===== config.mk =====
export PLATFORM = ihp-sg13g2
export DESIGN_NAME = spdif_tx_core
export DESIGN_NICKNAME = d
export VERILOG_FILES = /design/src/rtl/spdif_tx_core.sv
export SDC_FILE = /design/constraint.sdc
export NUM_CORES = 1
export LEC_CHECK = 0
export BUFFER_PORTS_ARGS = -buffer_cell sg13g2_buf_2
export CORE_MARGIN = 20
export CORE_UTILIZATION = 25
export DETAILED_ROUTE_END_ITERATION = 12
export PLACE_DENSITY = 0.46
export SYNTH_ARGS = -nofsm -noshare
export SYNTH_HDL_FRONTEND = slang
export SYNTH_SLANG_ARGS = --single-unit

===== constraint.sdc =====
create_clock -name clk -period 3 [get_ports clk]
set_clock_uncertainty 0.1 [all_clocks]
set_input_delay 0 -clock clk [delete_from_list [all_inputs] [get_ports clk]]
set_output_delay 0 -clock clk [all_outputs]
set_load 0.01 [all_outputs]

===== src/rtl/spdif_tx_core.sv =====
// IEC 60958 transmitter: stereo-pair FIFO, subframe builder (preambles, audio, V/U/C/P)
// and biphase-mark line coder paced by an external unit-interval tick.
module spdif_tx_core #(
  parameter int SAMPLE_W   = 24,
  parameter int FIFO_DEPTH = 8,
  parameter int CS_W       = 40
) (
  input  logic                          clk,
  input  logic                          rst,
  input  logic                          enable,
  input  logic                          ui_tick,
  input  logic                          s_valid,
  output logic                          s_ready,
  input  logic [SAMPLE_W-1:0]           s_left,
  input  logic [SAMPLE_W-1:0]           s_right,
  input  logic [CS_W-1:0]               cs_bits,
  input  logic                          underrun_clr,
  output logic                          underrun,
  output logic [$clog2(FIFO_DEPTH):0]   fifo_level,
  output logic                          block_start,
  output logic                          spdif_tx
);

  localparam int AW  = $clog2(FIFO_DEPTH);
  localparam int PAD = 24 - SAMPLE_W;
  localparam logic [7:0] PRE_B = 8'b11101000;
  localparam logic [7:0] PRE_M = 8'b11100010;
  localparam logic [7:0] PRE_W = 8'b11100100;

  logic [2*SAMPLE_W-1:0] mem [FIFO_DEPTH];
  logic [AW-1:0]         wr_ptr, rd_ptr;
  logic [AW:0]           level_next;
  logic [2*SAMPLE_W-1:0] pop_data;
  logic                  push, pop, load, fifo_empty;

  logic [6:0]  ui_cnt;
  logic [7:0]  frame_cnt, frame_next;
  logic        started;
  logic [23:0] left_q, right_q, aud;
  logic        v_q, c_q, pre_inv_q, c_next;
  logic [4:0]  slot;
  logic [7:0]  pat;
  logic        data_bit, pre_bit, inv, par, tx_next;

  assign fifo_empty = (fifo_level == '0);
  assign push       = s_valid && s_ready;
  // ui_cnt holds the UI the next tick will drive; a load refills the hold regs for the next frame
  assign load       = enable && ui_tick && (!started || ui_cnt == 7'd127);
  assign pop        = load && !fifo_empty;
  assign pop_data   = mem[rd_ptr];
  assign frame_next = (!started || frame_cnt == 8'd191) ? 8'd0 : frame_cnt + 8'd1;

  always_comb begin
    c_next = 1'b0;
    for (int i = 0; i < CS_W; i++)
      if (frame_next == 8'(i)) c_next = cs_bits[i];
  end

  always_comb begin
    level_next = fifo_level;
    if (push && !pop)      level_next = fifo_level + 1'b1;
    else if (pop && !push) level_next = fifo_level - 1'b1;
  end

  always_ff @(posedge clk) begin
    if (push) mem[wr_ptr] <= {s_left, s_right};
  end

  always_ff @(posedge clk) begin
    if (rst) begin
      wr_ptr     <= '0;
      rd_ptr     <= '0;
      fifo_level <= '0;
      s_ready    <= 1'b1;
    end else begin
      if (push) wr_ptr <= wr_ptr + 1'b1;
      if (pop)  rd_ptr <= rd_ptr + 1'b1;
      fifo_level <= level_next;
      s_ready    <= (level_next != (AW+1)'(FIFO_DEPTH));
    end
  end

  assign slot = ui_cnt[5:1];
  assign aud  = ui_cnt[6] ? right_q : left_q;
  assign par  = ^{aud, v_q, c_q};
  assign pat  = ui_cnt[6] ? PRE_W : ((frame_cnt == 8'd0) ? PRE_B : PRE_M);
  assign pre_bit = pat[3'd7 - ui_cnt[2:0]];
  assign inv  = (ui_cnt[2:0] == 3'd0) ? spdif_tx : pre_inv_q;

  always_comb begin
    data_bit = 1'b0;
    if (slot >= 5'd4 && slot <= 5'd27) data_bit = aud[slot - 5'd4];
    else if (slot == 5'd28)            data_bit = v_q;
    else if (slot == 5'd30)            data_bit = c_q;
    else if (slot == 5'd31)            data_bit = par;
  end

  always_comb begin
    if (slot < 5'd4)    tx_next = pre_bit ^ inv;
    else if (!ui_cnt[0]) tx_next = ~spdif_tx;
    else                tx_next = data_bit ? ~spdif_tx : spdif_tx;
  end

  always_ff @(posedge clk) begin
    if (rst) begin
      ui_cnt      <= '0;
      frame_cnt   <= '0;
      started     <= 1'b0;
      spdif_tx    <= 1'b0;
      block_start <= 1'b0;
      pre_inv_q   <= 1'b0;
      left_q      <= '0;
      right_q     <= '0;
      v_q         <= 1'b0;
      c_q         <= 1'b0;
    end else if (!enable) begin
      ui_cnt      <= '0;
      frame_cnt   <= '0;
      started     <= 1'b0;
      spdif_tx    <= 1'b0;
      block_start <= 1'b0;
    end else begin
      block_start <= 1'b0;
      if (ui_tick) begin
        spdif_tx    <= tx_next;
        block_start <= (ui_cnt == 7'd0) && (frame_cnt == 8'd0);
        started     <= 1'b1;
        ui_cnt      <= ui_cnt + 7'd1;
        if (ui_cnt[5:0] == 6'd0) pre_inv_q <= spdif_tx;
        if (ui_cnt == 7'd127) frame_cnt <= frame_next;
      end
      if (load) begin
        c_q <= c_next;
        if (pop) begin
          left_q  <= 24'(pop_data[2*SAMPLE_W-1:SAMPLE_W]) << PAD;
          right_q <= 24'(pop_data[SAMPLE_W-1:0]) << PAD;
          v_q     <= 1'b0;
        end else begin
          left_q  <= '0;
          right_q <= '0;
          v_q     <= 1'b1;
        end
      end
    end
  end

  always_ff @(posedge clk) begin
    if (rst)                    underrun <= 1'b0;
    else if (load && fifo_empty) underrun <= 1'b1;
    else if (underrun_clr)      underrun <= 1'b0;
  end

endmodule


==> results.sh, run 1 <==
export IMPL_wl_um=80600
export IMPL_htreeDepth=4
export IMPL_grt_util_metal3_pct=9.52
export IMPL_required_ns=3.11
export IMPL_r2r_cells=11
export IMPL_yosysTopAreaCellShare_pct=55.7
export IMPL_pin_count=102
export IMPL_grtUsagemetal2_pct=11.9
export IMPL_tightest_slew_ns=0.598
export IMPL_wl_per_cell_um=35.0
export IMPL_grt_pass1_wl_um=120000
export IMPL_rr_startpoint="frame_cnt[0]$_SDFFE_PP0P_"
export IMPL_cp_arrival_ns=2.79
export IMPL_diodes=0
export IMPL_cts_resized=0
export IMPL_die_y_um=446
export IMPL_worst_r2r_setup_slack_ns=0.32
export IMPL_drc=0
export IMPL_synth_top_flop_cell="dfrbpq_1"
export IMPL_ys_ff_latch=468
export IMPL_taps=0
export IMPL_die_w_um=446
export IMPL_top_usage_layer="Metal2"
export IMPL_rows=106
export IMPL_cpPeakStageDelay_ns=0.41
export IMPL_holdPathEnd="mem[5][5]$_DFFE_PP_"
export IMPL_antenna_found_initial=0
export IMPL_hold_viol=0
export IMPL_gp_congestion=0.464
export IMPL_critPathMostFrequentCell="dlygate4sd3_1"
export IMPL_timing_slew_headroom_pct=76.1
export IMPL_path_max_fanout=8
export IMPL_die_area_um2=199000
export IMPL_clk_pin_slew_ns=0.02
export IMPL_drt_iter0_drc=378
export IMPL_drv_cap=0
export IMPL_grt_max_degree=17
export IMPL_min_path_cells=3
export IMPL_initial_utilization_pct=25.3
export IMPL_worstSetupStartpointType="register"
export IMPL_firstDrtPassIters=4
export IMPL_violations="max-fanout violations"
export IMPL_cts_buffer_depth=3
export IMPL_ir_drop_uv=10300
export IMPL_routed_via_density=5.89
export IMPL_synth_area_um2=41100
export IMPL_numPortBuffers=101
export IMPL_num_nets_final=2391
export IMPL_pre_cts_slack_ns=0.949
export IMPL_coreArea_um2=162000
export IMPL_metal4_usage_pct=0
export IMPL_synth_top_cell_by_area="dfrbpq_1"
export IMPL_ys_seq_area_share_pct=55.7
export IMPL_worst_slack_ns=0.323
export IMPL_min_period_ns=2.68
export IMPL_syn_avg_cell_area_um2=25.4
export IMPL_synth_area_leaders="dfrbpq_1 (56%), mux2_1 (20%), mux4_1 (10%)"
export IMPL_p_leak_nw=7360
export IMPL_fmax_ghz=0.374
export IMPL_timing_rr_end="c_q$_SDFFE_PP0P_"
export IMPL_slew_viol_final=0
export IMPL_final_min_period_over_clock_period_pct=89.2
export IMPL_netlist_instances=1620
export IMPL_yosys_warnings=1
export IMPL_grt_pass1_vias=15300
export IMPL_cts_tree="done"
export IMPL_hp_start="s_right[5]"
export IMPL_grt_overflow=0
export IMPL_syn_to_final_growth_pct=20.3
export IMPL_status="finished, violations left"
export IMPL_drv_fanout=1
export IMPL_cp_slowest_cell="dlygate4sd3_1"
export IMPL_cts_root_buf="buf_16"
export IMPL_critPathKind="register to register"
export IMPL_route_antenna_remaining_nets=0
export IMPL_rsz0062_at_grt="no"
export IMPL_hp_class="primary input to register"
export IMPL_dr_total_vias=13600
export IMPL_path_cells="buf_1 -> nand2_1 -> xor2_1 -> nor3_1 -> a221oi_1 -> dlygate4sd3_1 -> nand4_1 -> dlygate4sd3_1 -> nand3_1 -> nand3_1 -> dlygate4sd3_1"
export IMPL_cts_num_sinks=468
export IMPL_critical_path_endpoint_type="register"
export IMPL_synth_distinct_cells=38
export IMPL_setup_viol=0
export IMPL_track_usage_pct=5.30
export IMPL_dp_hpwl_um=60200
export IMPL_fin_setup_tns_ns=0
export IMPL_power_density_nw_per_um2=365
export IMPL_cts_buffers=76
export IMPL_layout_drive_gt1_share_pct=9.43
export IMPL_clkLatencyLatePin_ns=0.34
-- cells in the final DEF, fill, tap and decap left out, types with 3 or more instances in the layout --
cell / netlist / layout
a22oi_1: 58 / 58
a21o_1: 8 / 8
dfrbpq_1: 468 / 468
nor4_1: 9 / 9
nand2_1: 22 / 22
buf_16: 1 / 81
and2_1: 7 / 7
buf_4: 17 / 3
nand4_1: 9 / 9
inv_1: 14 / 14
nor2b_1: 12 / 12
xor2_1: 9 / 9
nor2_1: 87 / 87
inv_4: 2 / 3
or4_1: 3 / 3
a21oi_1: 26 / 26
buf_1: 111 / 137
nand3_1: 22 / 22
tiehi: 1 / 468
o21ai_1: 20 / 20
xnor2_1: 48 / 48
nor3_1: 16 / 16
nor2_2: 3 / 3
and4_1: 3 / 3
nand3b_1: 4 / 4
and3_1: 3 / 3
buf_2: 45 / 121
dlygate4sd3_1: 0 / 57
mux2_1: 454 / 454
nand2b_1: 6 / 6
a221oi_1: 4 / 4
mux4_1: 109 / 109
-- synthesized netlist by cell type (2+ instances only) --
| cell type | count |
|---|---|
| mux4_1 | 109 |
| a22oi_1 | 58 |
| xor2_1 | 9 |
| nand3_1 | 22 |
| nor4_1 | 9 |
| and2_1 | 7 |
| nand3b_1 | 4 |
| buf_1 | 111 |
| buf_4 | 17 |
| dfrbpq_1 | 468 |
| and3_1 | 3 |
| inv_1 | 14 |
| or4_1 | 3 |
| nor2_1 | 87 |
| nand2b_1 | 6 |
| and4_1 | 3 |
| nand4_1 | 9 |
| mux2_1 | 454 |
| a21oi_1 | 26 |
| inv_4 | 2 |
| nor2b_1 | 12 |
| a21o_1 | 8 |
| o21ai_1 | 20 |
| buf_8 | 13 |
| nand2_1 | 22 |
| buf_2 | 45 |
| xnor2_1 | 48 |
| nor2_2 | 3 |
| nor3_1 | 16 |
| a221oi_1 | 4 |
-- flip-flops by register name (all words and copies together), names as in the netlist, 3 cells and up, named ones only --
name and cells:
fifo_level 4, frame_cnt 8, left_q 24, mem 384, rd_ptr 3, right_q 24
ui_cnt 7, wr_ptr 3
-- where the power goes --
part,internal [mW],total (mW),switching (mW)
Clock,3.92,5.89,1.96
Sequential,9.98,10.4,0.406
Combinational,1.15,1.80,0.648
-- worst max-delay path: cells and delay by family (launching register included) --
kind,cells,cell delay [ns]
flip-flops,1,0.26
buffers and inverters,4,1.41
AND/OR/NAND/NOR,5,0.48
AO/OA/AOI/OAI,1,0.14
XOR/XNOR,1,0.18
-- per-stage QoR --
stage          power [mW]  cell area [um2]  hold WS, ns  instances  util (%)
6_report             18.1            49500        0.193       2301      30.5
4_1_cts              18.2            49500        0.103       2301      30.5
3_3_place_gp         12.2            44900        0.135       2162      27.6
2_1_floorplan        11.7            44500       0.0295       2087         -
5_1_grt              18.7            49500        0.104       2301      30.5
3_5_place_dp         12.2            44900        0.140       2162      27.6
-- how the worst max path moves through the flow --
| stage | start | to | slack, ns |
|---|---|---|---|
| after global routing | frame_cnt[0]$_SDFFE_PP0P_ | c_q$_SDFFE_PP0P_ | 0.17 |
| after CTS | frame_cnt[0]$_SDFFE_PP0P_ | c_q$_SDFFE_PP0P_ | 0.33 |
| after floorplan | ui_cnt[6]$_SDFFE_PP0P_ | spdif_tx$_SDFFE_PP0P_ | 1.51 |
| after global placement | register | right_q[8]$_SDFFE_PP0P_ | 0.98 |
| after detailed placement | ui_cnt[2]$_SDFFE_PP0P_ | right_q[6]$_SDFFE_PP0P_ | 0.95 |
| final | frame_cnt[0]$_SDFFE_PP0P_ | c_q$_SDFFE_PP0P_ | 0.32 |
-- timing repair --
| action | CTS | global route |
|---|---|---|
| hold buffers | 57 | 0 |
| setup buffers | 0 | 0 |
| endpoints found under the hold margin | 406 | 0 |
-- cell families after synthesis --
logic type                Yosys count  share of synthesized area (%)
buffers and inverters             204                           4.69
muxes                             563                           30.1
xor gates and xnor gates           57                           2.01
AOI/OAI and AO/OA                 117                           2.97
DFF                               468                           55.7
and+or+nand+nor                   210                           4.44
other                               1                         0.0176
-- area by class of cell --
cell class	count	area [um2]
multi-input combinational	947	16300
sequential	468	22900
timing repair buffer	319	3090
fill	10400	113000
inverter	17	116
tie	468	3400
clock buffer	81	3670
clock inverter	1	10.9
-- per-layer routing --
metal   part of all wire [%]  routed length (um)
Metal2                    50               40600
Metal3                    49               39200
Metal4                  0.82                 658
Metal5                 0.046                  37
Note: power is estimated with default switching activity, not from simulation.
==> inputs of run 2 (changes only) <==
--- a/config.mk
+++ b/config.mk
@@ -5,11 +5,12 @@
 export SDC_FILE = /design/constraint.sdc
 export NUM_CORES = 1
 export LEC_CHECK = 0
+export ABC_AREA = 1
 export BUFFER_PORTS_ARGS = -buffer_cell sg13g2_buf_2
 export CORE_MARGIN = 20
 export CORE_UTILIZATION = 25
 export DETAILED_ROUTE_END_ITERATION = 12
-export PLACE_DENSITY = 0.46
+export PLACE_DENSITY = 0.47
 export SYNTH_ARGS = -nofsm -noshare
 export SYNTH_HDL_FRONTEND = slang
 export SYNTH_SLANG_ARGS = --single-unit
==> constraint.sdc (replaced) <==
create_clock -name clk -period 2.31 [get_ports clk]
set_clock_uncertainty 0.1 [all_clocks]
set_input_delay 0 -clock clk [delete_from_list [all_inputs] [get_ports clk]]
set_output_delay 0 -clock clk [all_outputs]
set_load 0.01 [all_outputs]
==> run 2 against run 1 <==
Effect of this change:
- the run still ends with max-fanout violations unresolved
- count of clock-buffer cells in the layout stayed put
- final cell count is 56% higher
- hold slack worse by 0.11 ns
- via count is 44% higher
- cell area is 5.0% higher
- register-to-register slack worse by 0.16 ns
- critical path type unchanged
- largest cell class unchanged
==> results.sh, run 2 <==
export IMPL_multiInputGateArea_um2=16100
export IMPL_grt_max_degree=17
export IMPL_tightest_slew_ns=0.458
export IMPL_htreeDepth=4
export IMPL_synth_most_common_cell="o21ai_1"
export IMPL_grt_pass1_vias=20300
export IMPL_wl_um=96200
export IMPL_ys_ff_latch=468
export IMPL_dr_total_vias=19500
export IMPL_max_flop_register="mem"
export IMPL_cts_num_sinks=468
export IMPL_wl_metal3_um=45000
export IMPL_firstDrtPassIters=4
export IMPL_rsz0062_at_grt="no"
export IMPL_violations="max-fanout violations"
export IMPL_path_cells="nand3_1 -> nor3_2 -> nand4_1 -> buf_1 -> nand2_2 -> inv_2 -> nand2_2 -> nor2_2 -> nand2_1 -> nand2_1 -> dlygate4sd3_1 -> nor2_1 -> a21oi_1 -> nand2_1 -> nor2b_1 -> nor2b_2"
export IMPL_cts_buffers=76
export IMPL_crit_buf_inv=3
export IMPL_fin_setup_tns_ns=0
export IMPL_synth_area_um2=42100
export IMPL_critPathTopFamily="simple AND/OR/NAND/NOR gates"
export IMPL_cp_arrival_ns=2.26
export IMPL_gp_congestion=0.472
export IMPL_antenna_found_initial=0
export IMPL_die_area_um2=203000
export IMPL_critPathKind="register to register"
export IMPL_p_leak_nw=7330
export IMPL_track_usage_pct=6.13
export IMPL_dp_hpwl_um=74000
export IMPL_routed_via_density=5.44
export IMPL_cts_tree="done"
export IMPL_synthTopCellsByCount="o21ai_1 (523), nand2_1 (470), dfrbpq_1 (468)"
export IMPL_ir_drop_uv=33600
export IMPL_reg_top3="mem: 384 flops, left_q: 24 flops, right_q: 24 flops"
export IMPL_setup_viol=0
export IMPL_diodes=0
export IMPL_rows=107
export IMPL_min_period_ns=2.15
export IMPL_mostFrequentLayoutCells="o21ai_1 (523), nand2_1 (470), dfrbpq_1 (468), tiehi (468), a21oi_1 (323)"
export IMPL_syn_to_final_growth_pct=23.3
export IMPL_worstSetupStartpointType="register"
export IMPL_cts_root_buf="buf_16"
export IMPL_pin_count=102
export IMPL_critical_path_endpoint_type="register"
export IMPL_clkLatencyLatePin_ns=0.34
export IMPL_required_ns=2.42
export IMPL_ys_seq_area_share_pct=54.4
export IMPL_synth_top_flop_cell="dfrbpq_1"
export IMPL_largest_reg_flops=384
export IMPL_drv_fanout=1
export IMPL_holdWs_ns=0.0815
export IMPL_grt_overflow=0
export IMPL_clk_pin_slew_ns=0.02
export IMPL_cpPeakStageDelay_ns=0.38
export IMPL_path_max_fanout=7
export IMPL_layout_commonest_cell="o21ai_1"
export IMPL_syn_avg_cell_area_um2=15.2
export IMPL_numPortBuffers=101
export IMPL_layout_drive_gt1_share_pct=7.44
export IMPL_register_area_um2=22900
export IMPL_metal2Wirelength_um=50200
export IMPL_grt_pass1_wl_um=144000
export IMPL_hp_class="primary input to register"
export IMPL_drv_cap=0
export IMPL_coreArea_um2=166000
export IMPL_drt_iter0_drc=704
export IMPL_synth_distinct_cells=31
export IMPL_hold_viol=0
export IMPL_fmax_ghz=0.465
export IMPL_die_y_um=451
export IMPL_drc=0
export IMPL_final_min_period_over_clock_period_pct=93.0
export IMPL_timing_slew_headroom_pct=81.7
export IMPL_fillCellCount=11200
export IMPL_cp_slowest_cell="dlygate4sd3_1"
export IMPL_critPathMostFrequentCell="nand2_1"
export IMPL_total_power_mw=22.3
export IMPL_taps=0
export IMPL_synth_area_leaders="dfrbpq_1 (54%), o21ai_1 (11%), nand2_1 (8.1%)"
export IMPL_initial_utilization_pct=25.4
export IMPL_yosysTopAreaCellShare_pct=54.4
export IMPL_status="finished, violations left"
export IMPL_num_nets_final=3681
export IMPL_wl_metal4_um=985
export IMPL_slew_viol_final=0
export IMPL_synth_top_cell_by_area="dfrbpq_1"
export IMPL_cts_buffer_depth=3
export IMPL_die_w_um=451
export IMPL_yosys_warnings=1
export IMPL_power_density_nw_per_um2=429
export IMPL_netlist_instances=2778
export IMPL_route_antenna_remaining_nets=0
export IMPL_wl_per_cell_um=26.8
-- run 2: cell families (layout without fill, tap and decap cells) --
kind of cell              after synthesis  after routing  synth area share [%]
DFF                                   468            468                  54.4
xor gates and xnor gates               28             28                 0.965
AOI/OAI and AO/OA                     856            856                  18.5
buffers and inverters                 451            797                  7.35
and+or+nand+nor                       972            972                  18.7
muxes                                   2              2                0.0861
other                                   1            468                0.0172
-- run 2: where the power goes --
part | switching, mW | internal, mW | total (mW)
Sequential | 0.349 | 12.4 | 12.8
Combinational | 1.03 | 0.820 | 1.85
Clock | 2.57 | 5.09 | 7.68
Total | 3.96 | 18.3 | 22.3
-- run 2: layout make-up --
cell class | instances | area share, %
Tie cell | 468 | 6.54
Inverter | 238 | 2.51
Sequential cell | 468 | 44.1
Timing Repair Buffer | 477 | 8.71
Multi-Input combinational cell | 1858 | 31.0
Clock buffer | 81 | 7.07
Clock inverter | 1 | 0.0210
-- run 2: per-layer routing --
layer,track usage (%),up-vias,share of wire (%)
Metal1,-,10600,-
Metal2,14.2,8733,52
Metal3,10.6,155,47
Metal4,0.0410,0,1.0
Metal5,0,-,0
-- run 2: final timing paths --
check | start | endpoint | slack, ns | cells past startpoint
min reg2reg | mem[1][9]$_DFFE_PP_ | mem[1][9]$_DFFE_PP_ | 0.18 | 2
max reg2reg | frame_cnt[0]$_SDFFE_PP0P_ | c_q$_SDFFE_PP0P_ | 0.16 | 16
max | frame_cnt[0]$_SDFFE_PP0P_ | c_q$_SDFFE_PP0P_ | 0.16 | 16
min | cs_bits[16] | c_q$_SDFFE_PP0P_ | 0.08 | 10
-- run 2: repair_timing --
action,in CTS,in global routing
setup endpoints to repair,0,1
hold endpoints to repair,417,0
hold buffers,69,0
setup buffers,0,1
resized for setup,0,0
-- run 2: worst register-to-register path, stage delays in order, from the launching register on --
cell	delay (ns)
dfrbpq_1	0.24
nand3_1	0.20
nor3_2	0.12
nand4_1	0.19
buf_1	0.14
nand2_2	0.06
inv_2	0.06
nand2_2	0.08
nor2_2	0.05
nand2_1	0.04
nand2_1	0.04
dlygate4sd3_1	0.38
nor2_1	0.07
a21oi_1	0.07
nand2_1	0.04
nor2b_1	0.11
nor2b_2	0.04
-- run 2: stage by stage --
stage,cells,setup WS [ns],util (%),area (um2)
finish,3591,0.161,31.3,51900
floorplan,3245,0.760,-,45500
global route,3591,0.00358,31.3,51900
CTS,3590,0.0539,31.3,51900
global placement,3439,0.325,28.4,47100
detailed placement,3439,0.316,28.4,47100
==> inputs of run 3 (changes only) <==
--- a/config.mk
+++ b/config.mk
@@ -7,10 +7,12 @@
 export LEC_CHECK = 0
 export ABC_AREA = 1
 export BUFFER_PORTS_ARGS = -buffer_cell sg13g2_buf_2
+export CORE_ASPECT_RATIO = 0.5
 export CORE_MARGIN = 20
 export CORE_UTILIZATION = 25
 export DETAILED_ROUTE_END_ITERATION = 12
 export PLACE_DENSITY = 0.47
+export SLEW_MARGIN = 5
 export SYNTH_ARGS = -nofsm -noshare
 export SYNTH_HDL_FRONTEND = slang
 export SYNTH_SLANG_ARGS = --single-unit
==> run 3 against run 2 <==
Effect of this change:
- the run still ends with max-fanout violations unresolved
- combinational power hardly changed
- critical path depth shrank 2
- final cell count unchanged
- register-to-register slack gained 0.096 ns
- cell area up 0.24%
- first-iteration DRC count decreased by 6.1%
- count of clock-buffer cells in the layout stayed put
- largest power group unchanged
- highest routed layer is now Metal5
==> results.sh, run 3 (synthesis results as in run 2) <==
export IMPL_route_antenna_remaining_nets=0
export IMPL_dr_total_vias=19600
export IMPL_cts_buffers=76
export IMPL_track_usage_pct=6.01
export IMPL_drc=0
export IMPL_rsz0062_at_grt="no"
export IMPL_firstDrtPassIters=5
export IMPL_drv_cap=0
export IMPL_wl_um=97000
export IMPL_numPortBuffers=101
export IMPL_required_ns=2.42
export IMPL_p_leak_nw=7370
export IMPL_grt_pass1_vias=20600
export IMPL_reg_top3="mem: 384 flops, left_q: 24 flops, right_q: 24 flops"
export IMPL_cts_root_buf="buf_16"
export IMPL_p_switching_mw=3.99
export IMPL_total_power_mw=22.3
export IMPL_clk_pin_slew_ns=0.03
export IMPL_layout_commonest_cell="o21ai_1"
export IMPL_rows=76
export IMPL_fillCellCount=11200
export IMPL_worst_slack_ns=0.256
export IMPL_path_max_fanout=8
export IMPL_grt_pass1_wl_um=146000
export IMPL_violations="max-fanout violations"
export IMPL_power_density_nw_per_um2=429
export IMPL_power_share_clock_pct=34.4
export IMPL_status="finished, violations left"
export IMPL_max_flop_register="mem"
export IMPL_sw_frac_of_total_pct=17.9
export IMPL_die_y_um=330
export IMPL_drv_fanout=1
export IMPL_dp_hpwl_um=75000
export IMPL_hp_class="primary input to register"
export IMPL_cp_slowest_cell="nand4_1"
export IMPL_critPathKind="register to register"
export IMPL_die_w_um=621
export IMPL_syn_to_final_growth_pct=23.6
export IMPL_cts_num_sinks=468
export IMPL_routed_via_density=5.45
export IMPL_die_area_um2=205000
export IMPL_taps=0
export IMPL_intPower_mw=18.3
export IMPL_pre_cts_slack_ns=0.214
export IMPL_seq_power_share_pct=57.2
export IMPL_place_inst=3445
export IMPL_grt_max_degree=17
export IMPL_critical_path_endpoint_type="register"
export IMPL_largest_reg_flops=384
export IMPL_cts_setup_buffers=0
export IMPL_gp_congestion=0.468
export IMPL_tightest_slew_ns=0.638
export IMPL_fin_setup_tns_ns=0
export IMPL_htreeDepth=4
export IMPL_slew_viol_final=0
export IMPL_critPathMostFrequentCell="nand2_1"
export IMPL_path_cells="nand3_1 -> nor3_2 -> nand4_1 -> nand3_1 -> nand2_1 -> nor3_1 -> nor2_1 -> nand2_1 -> nor2_1 -> nand2_1 -> nand2_1 -> nand2_1 -> nor2b_1 -> nor2b_2"
export IMPL_diodes=0
export IMPL_fmax_ghz=0.487
export IMPL_cpPeakStageDelay_ns=0.28
export IMPL_timing_slew_headroom_pct=74.6
export IMPL_cp_arrival_ns=2.17
export IMPL_coreArea_um2=167000
export IMPL_pin_count=102
export IMPL_min_period_ns=2.05
export IMPL_layout_drive_gt1_share_pct=7.94
export IMPL_fin_util_pct=31.2
export IMPL_fin_cells=3591
export IMPL_hold_buffers=64
export IMPL_grt_overflow=0
export IMPL_final_min_period_over_clock_period_pct=88.9
export IMPL_wl_per_cell_um=27.0
export IMPL_wl_metal4_um=720
export IMPL_highest_layer="Metal5"
export IMPL_hold_viol=0
export IMPL_drt_iter0_drc=661
export IMPL_mostFrequentLayoutCells="o21ai_1 (523), nand2_1 (470), dfrbpq_1 (468), tiehi (468), a21oi_1 (323)"
export IMPL_wl_metal3_um=47200
export IMPL_cts_buffer_depth=3
export IMPL_initial_utilization_pct=25.3
export IMPL_ir_drop_uv=22700
export IMPL_p_comb_share_pct=8.4
export IMPL_clkLatencyLatePin_ns=0.33
export IMPL_num_nets_final=3681
export IMPL_antenna_found_initial=0
export IMPL_cts_tree="done"
export IMPL_worstSetupStartpointType="register"
export IMPL_setup_viol=0
export IMPL_metal2Wirelength_um=49100
export IMPL_cts_resized=0
-- run 3: cell types whose count changed in the layout (fill, tap and decap cells not counted), sizes merged --
cell	previous run	this run
buf	489	494
dlygate4sd3	69	64
-- run 3: stage by stage --
stage / hold WS, ns / area (um2)
2_1_floorplan: 0.0398 / 45500
3_3_place_gp: 0.114 / 47300
3_5_place_dp: 0.115 / 47300
4_1_cts: 0.00371 / 52100
5_1_grt: 0.0586 / 52100
6_report: 0.0869 / 52100
-- run 3: layout make-up --
cell class | count | area [um2] | share of cell area, %
Tie cell | 468 | 3400 | 6.52
Multi-Input combinational cell | 1858 | 16100 | 30.9
Timing Repair Buffer | 477 | 4650 | 8.93
Sequential cell | 468 | 22900 | 44.0
Clock inverter | 1 | 10.9 | 0.0209
Clock buffer | 81 | 3670 | 7.06
Inverter | 238 | 1310 | 2.51
-- run 3: path summary, 6_finish.rpt --
check | cells after the start | end | from | slack (ns)
setup / recovery | 14 | c_q$_SDFFE_PP0P_ | frame_cnt[0]$_SDFFE_PP0P_ | 0.26
hold / removal | 10 | c_q$_SDFFE_PP0P_ | cs_bits[22] | 0.09
setup reg to reg | 14 | c_q$_SDFFE_PP0P_ | frame_cnt[0]$_SDFFE_PP0P_ | 0.26
hold reg to reg | 2 | mem[0][2]$_DFFE_PP_ | mem[0][2]$_DFFE_PP_ | 0.18
-- run 3: power groups by stage --
stage / clock network, mW / registers [mW] / logic (mW)
2_1_floorplan: 0 / 12.7 / 1.31
3_3_place_gp: 0 / 12.9 / 1.80
3_5_place_dp: 0 / 12.9 / 1.81
4_1_cts: 7.81 / 12.8 / 1.88
5_1_grt: 8.12 / 12.9 / 2.14
6_report: 7.69 / 12.8 / 1.88
-- run 3: worst max-delay path: cells and delay by family, from the launching register on --
family / cells / cell delay, ns
and+or+nand+nor: 14 / 1.60
DFF: 1 / 0.24
-- run 3: metal layers --
metal   vias to the layer above  global-route usage, %
Metal5                        -                      0
Metal4                        2                      0
Metal3                      123                   10.8
Metal2                     8836                   13.5
Metal1                    10600                      -
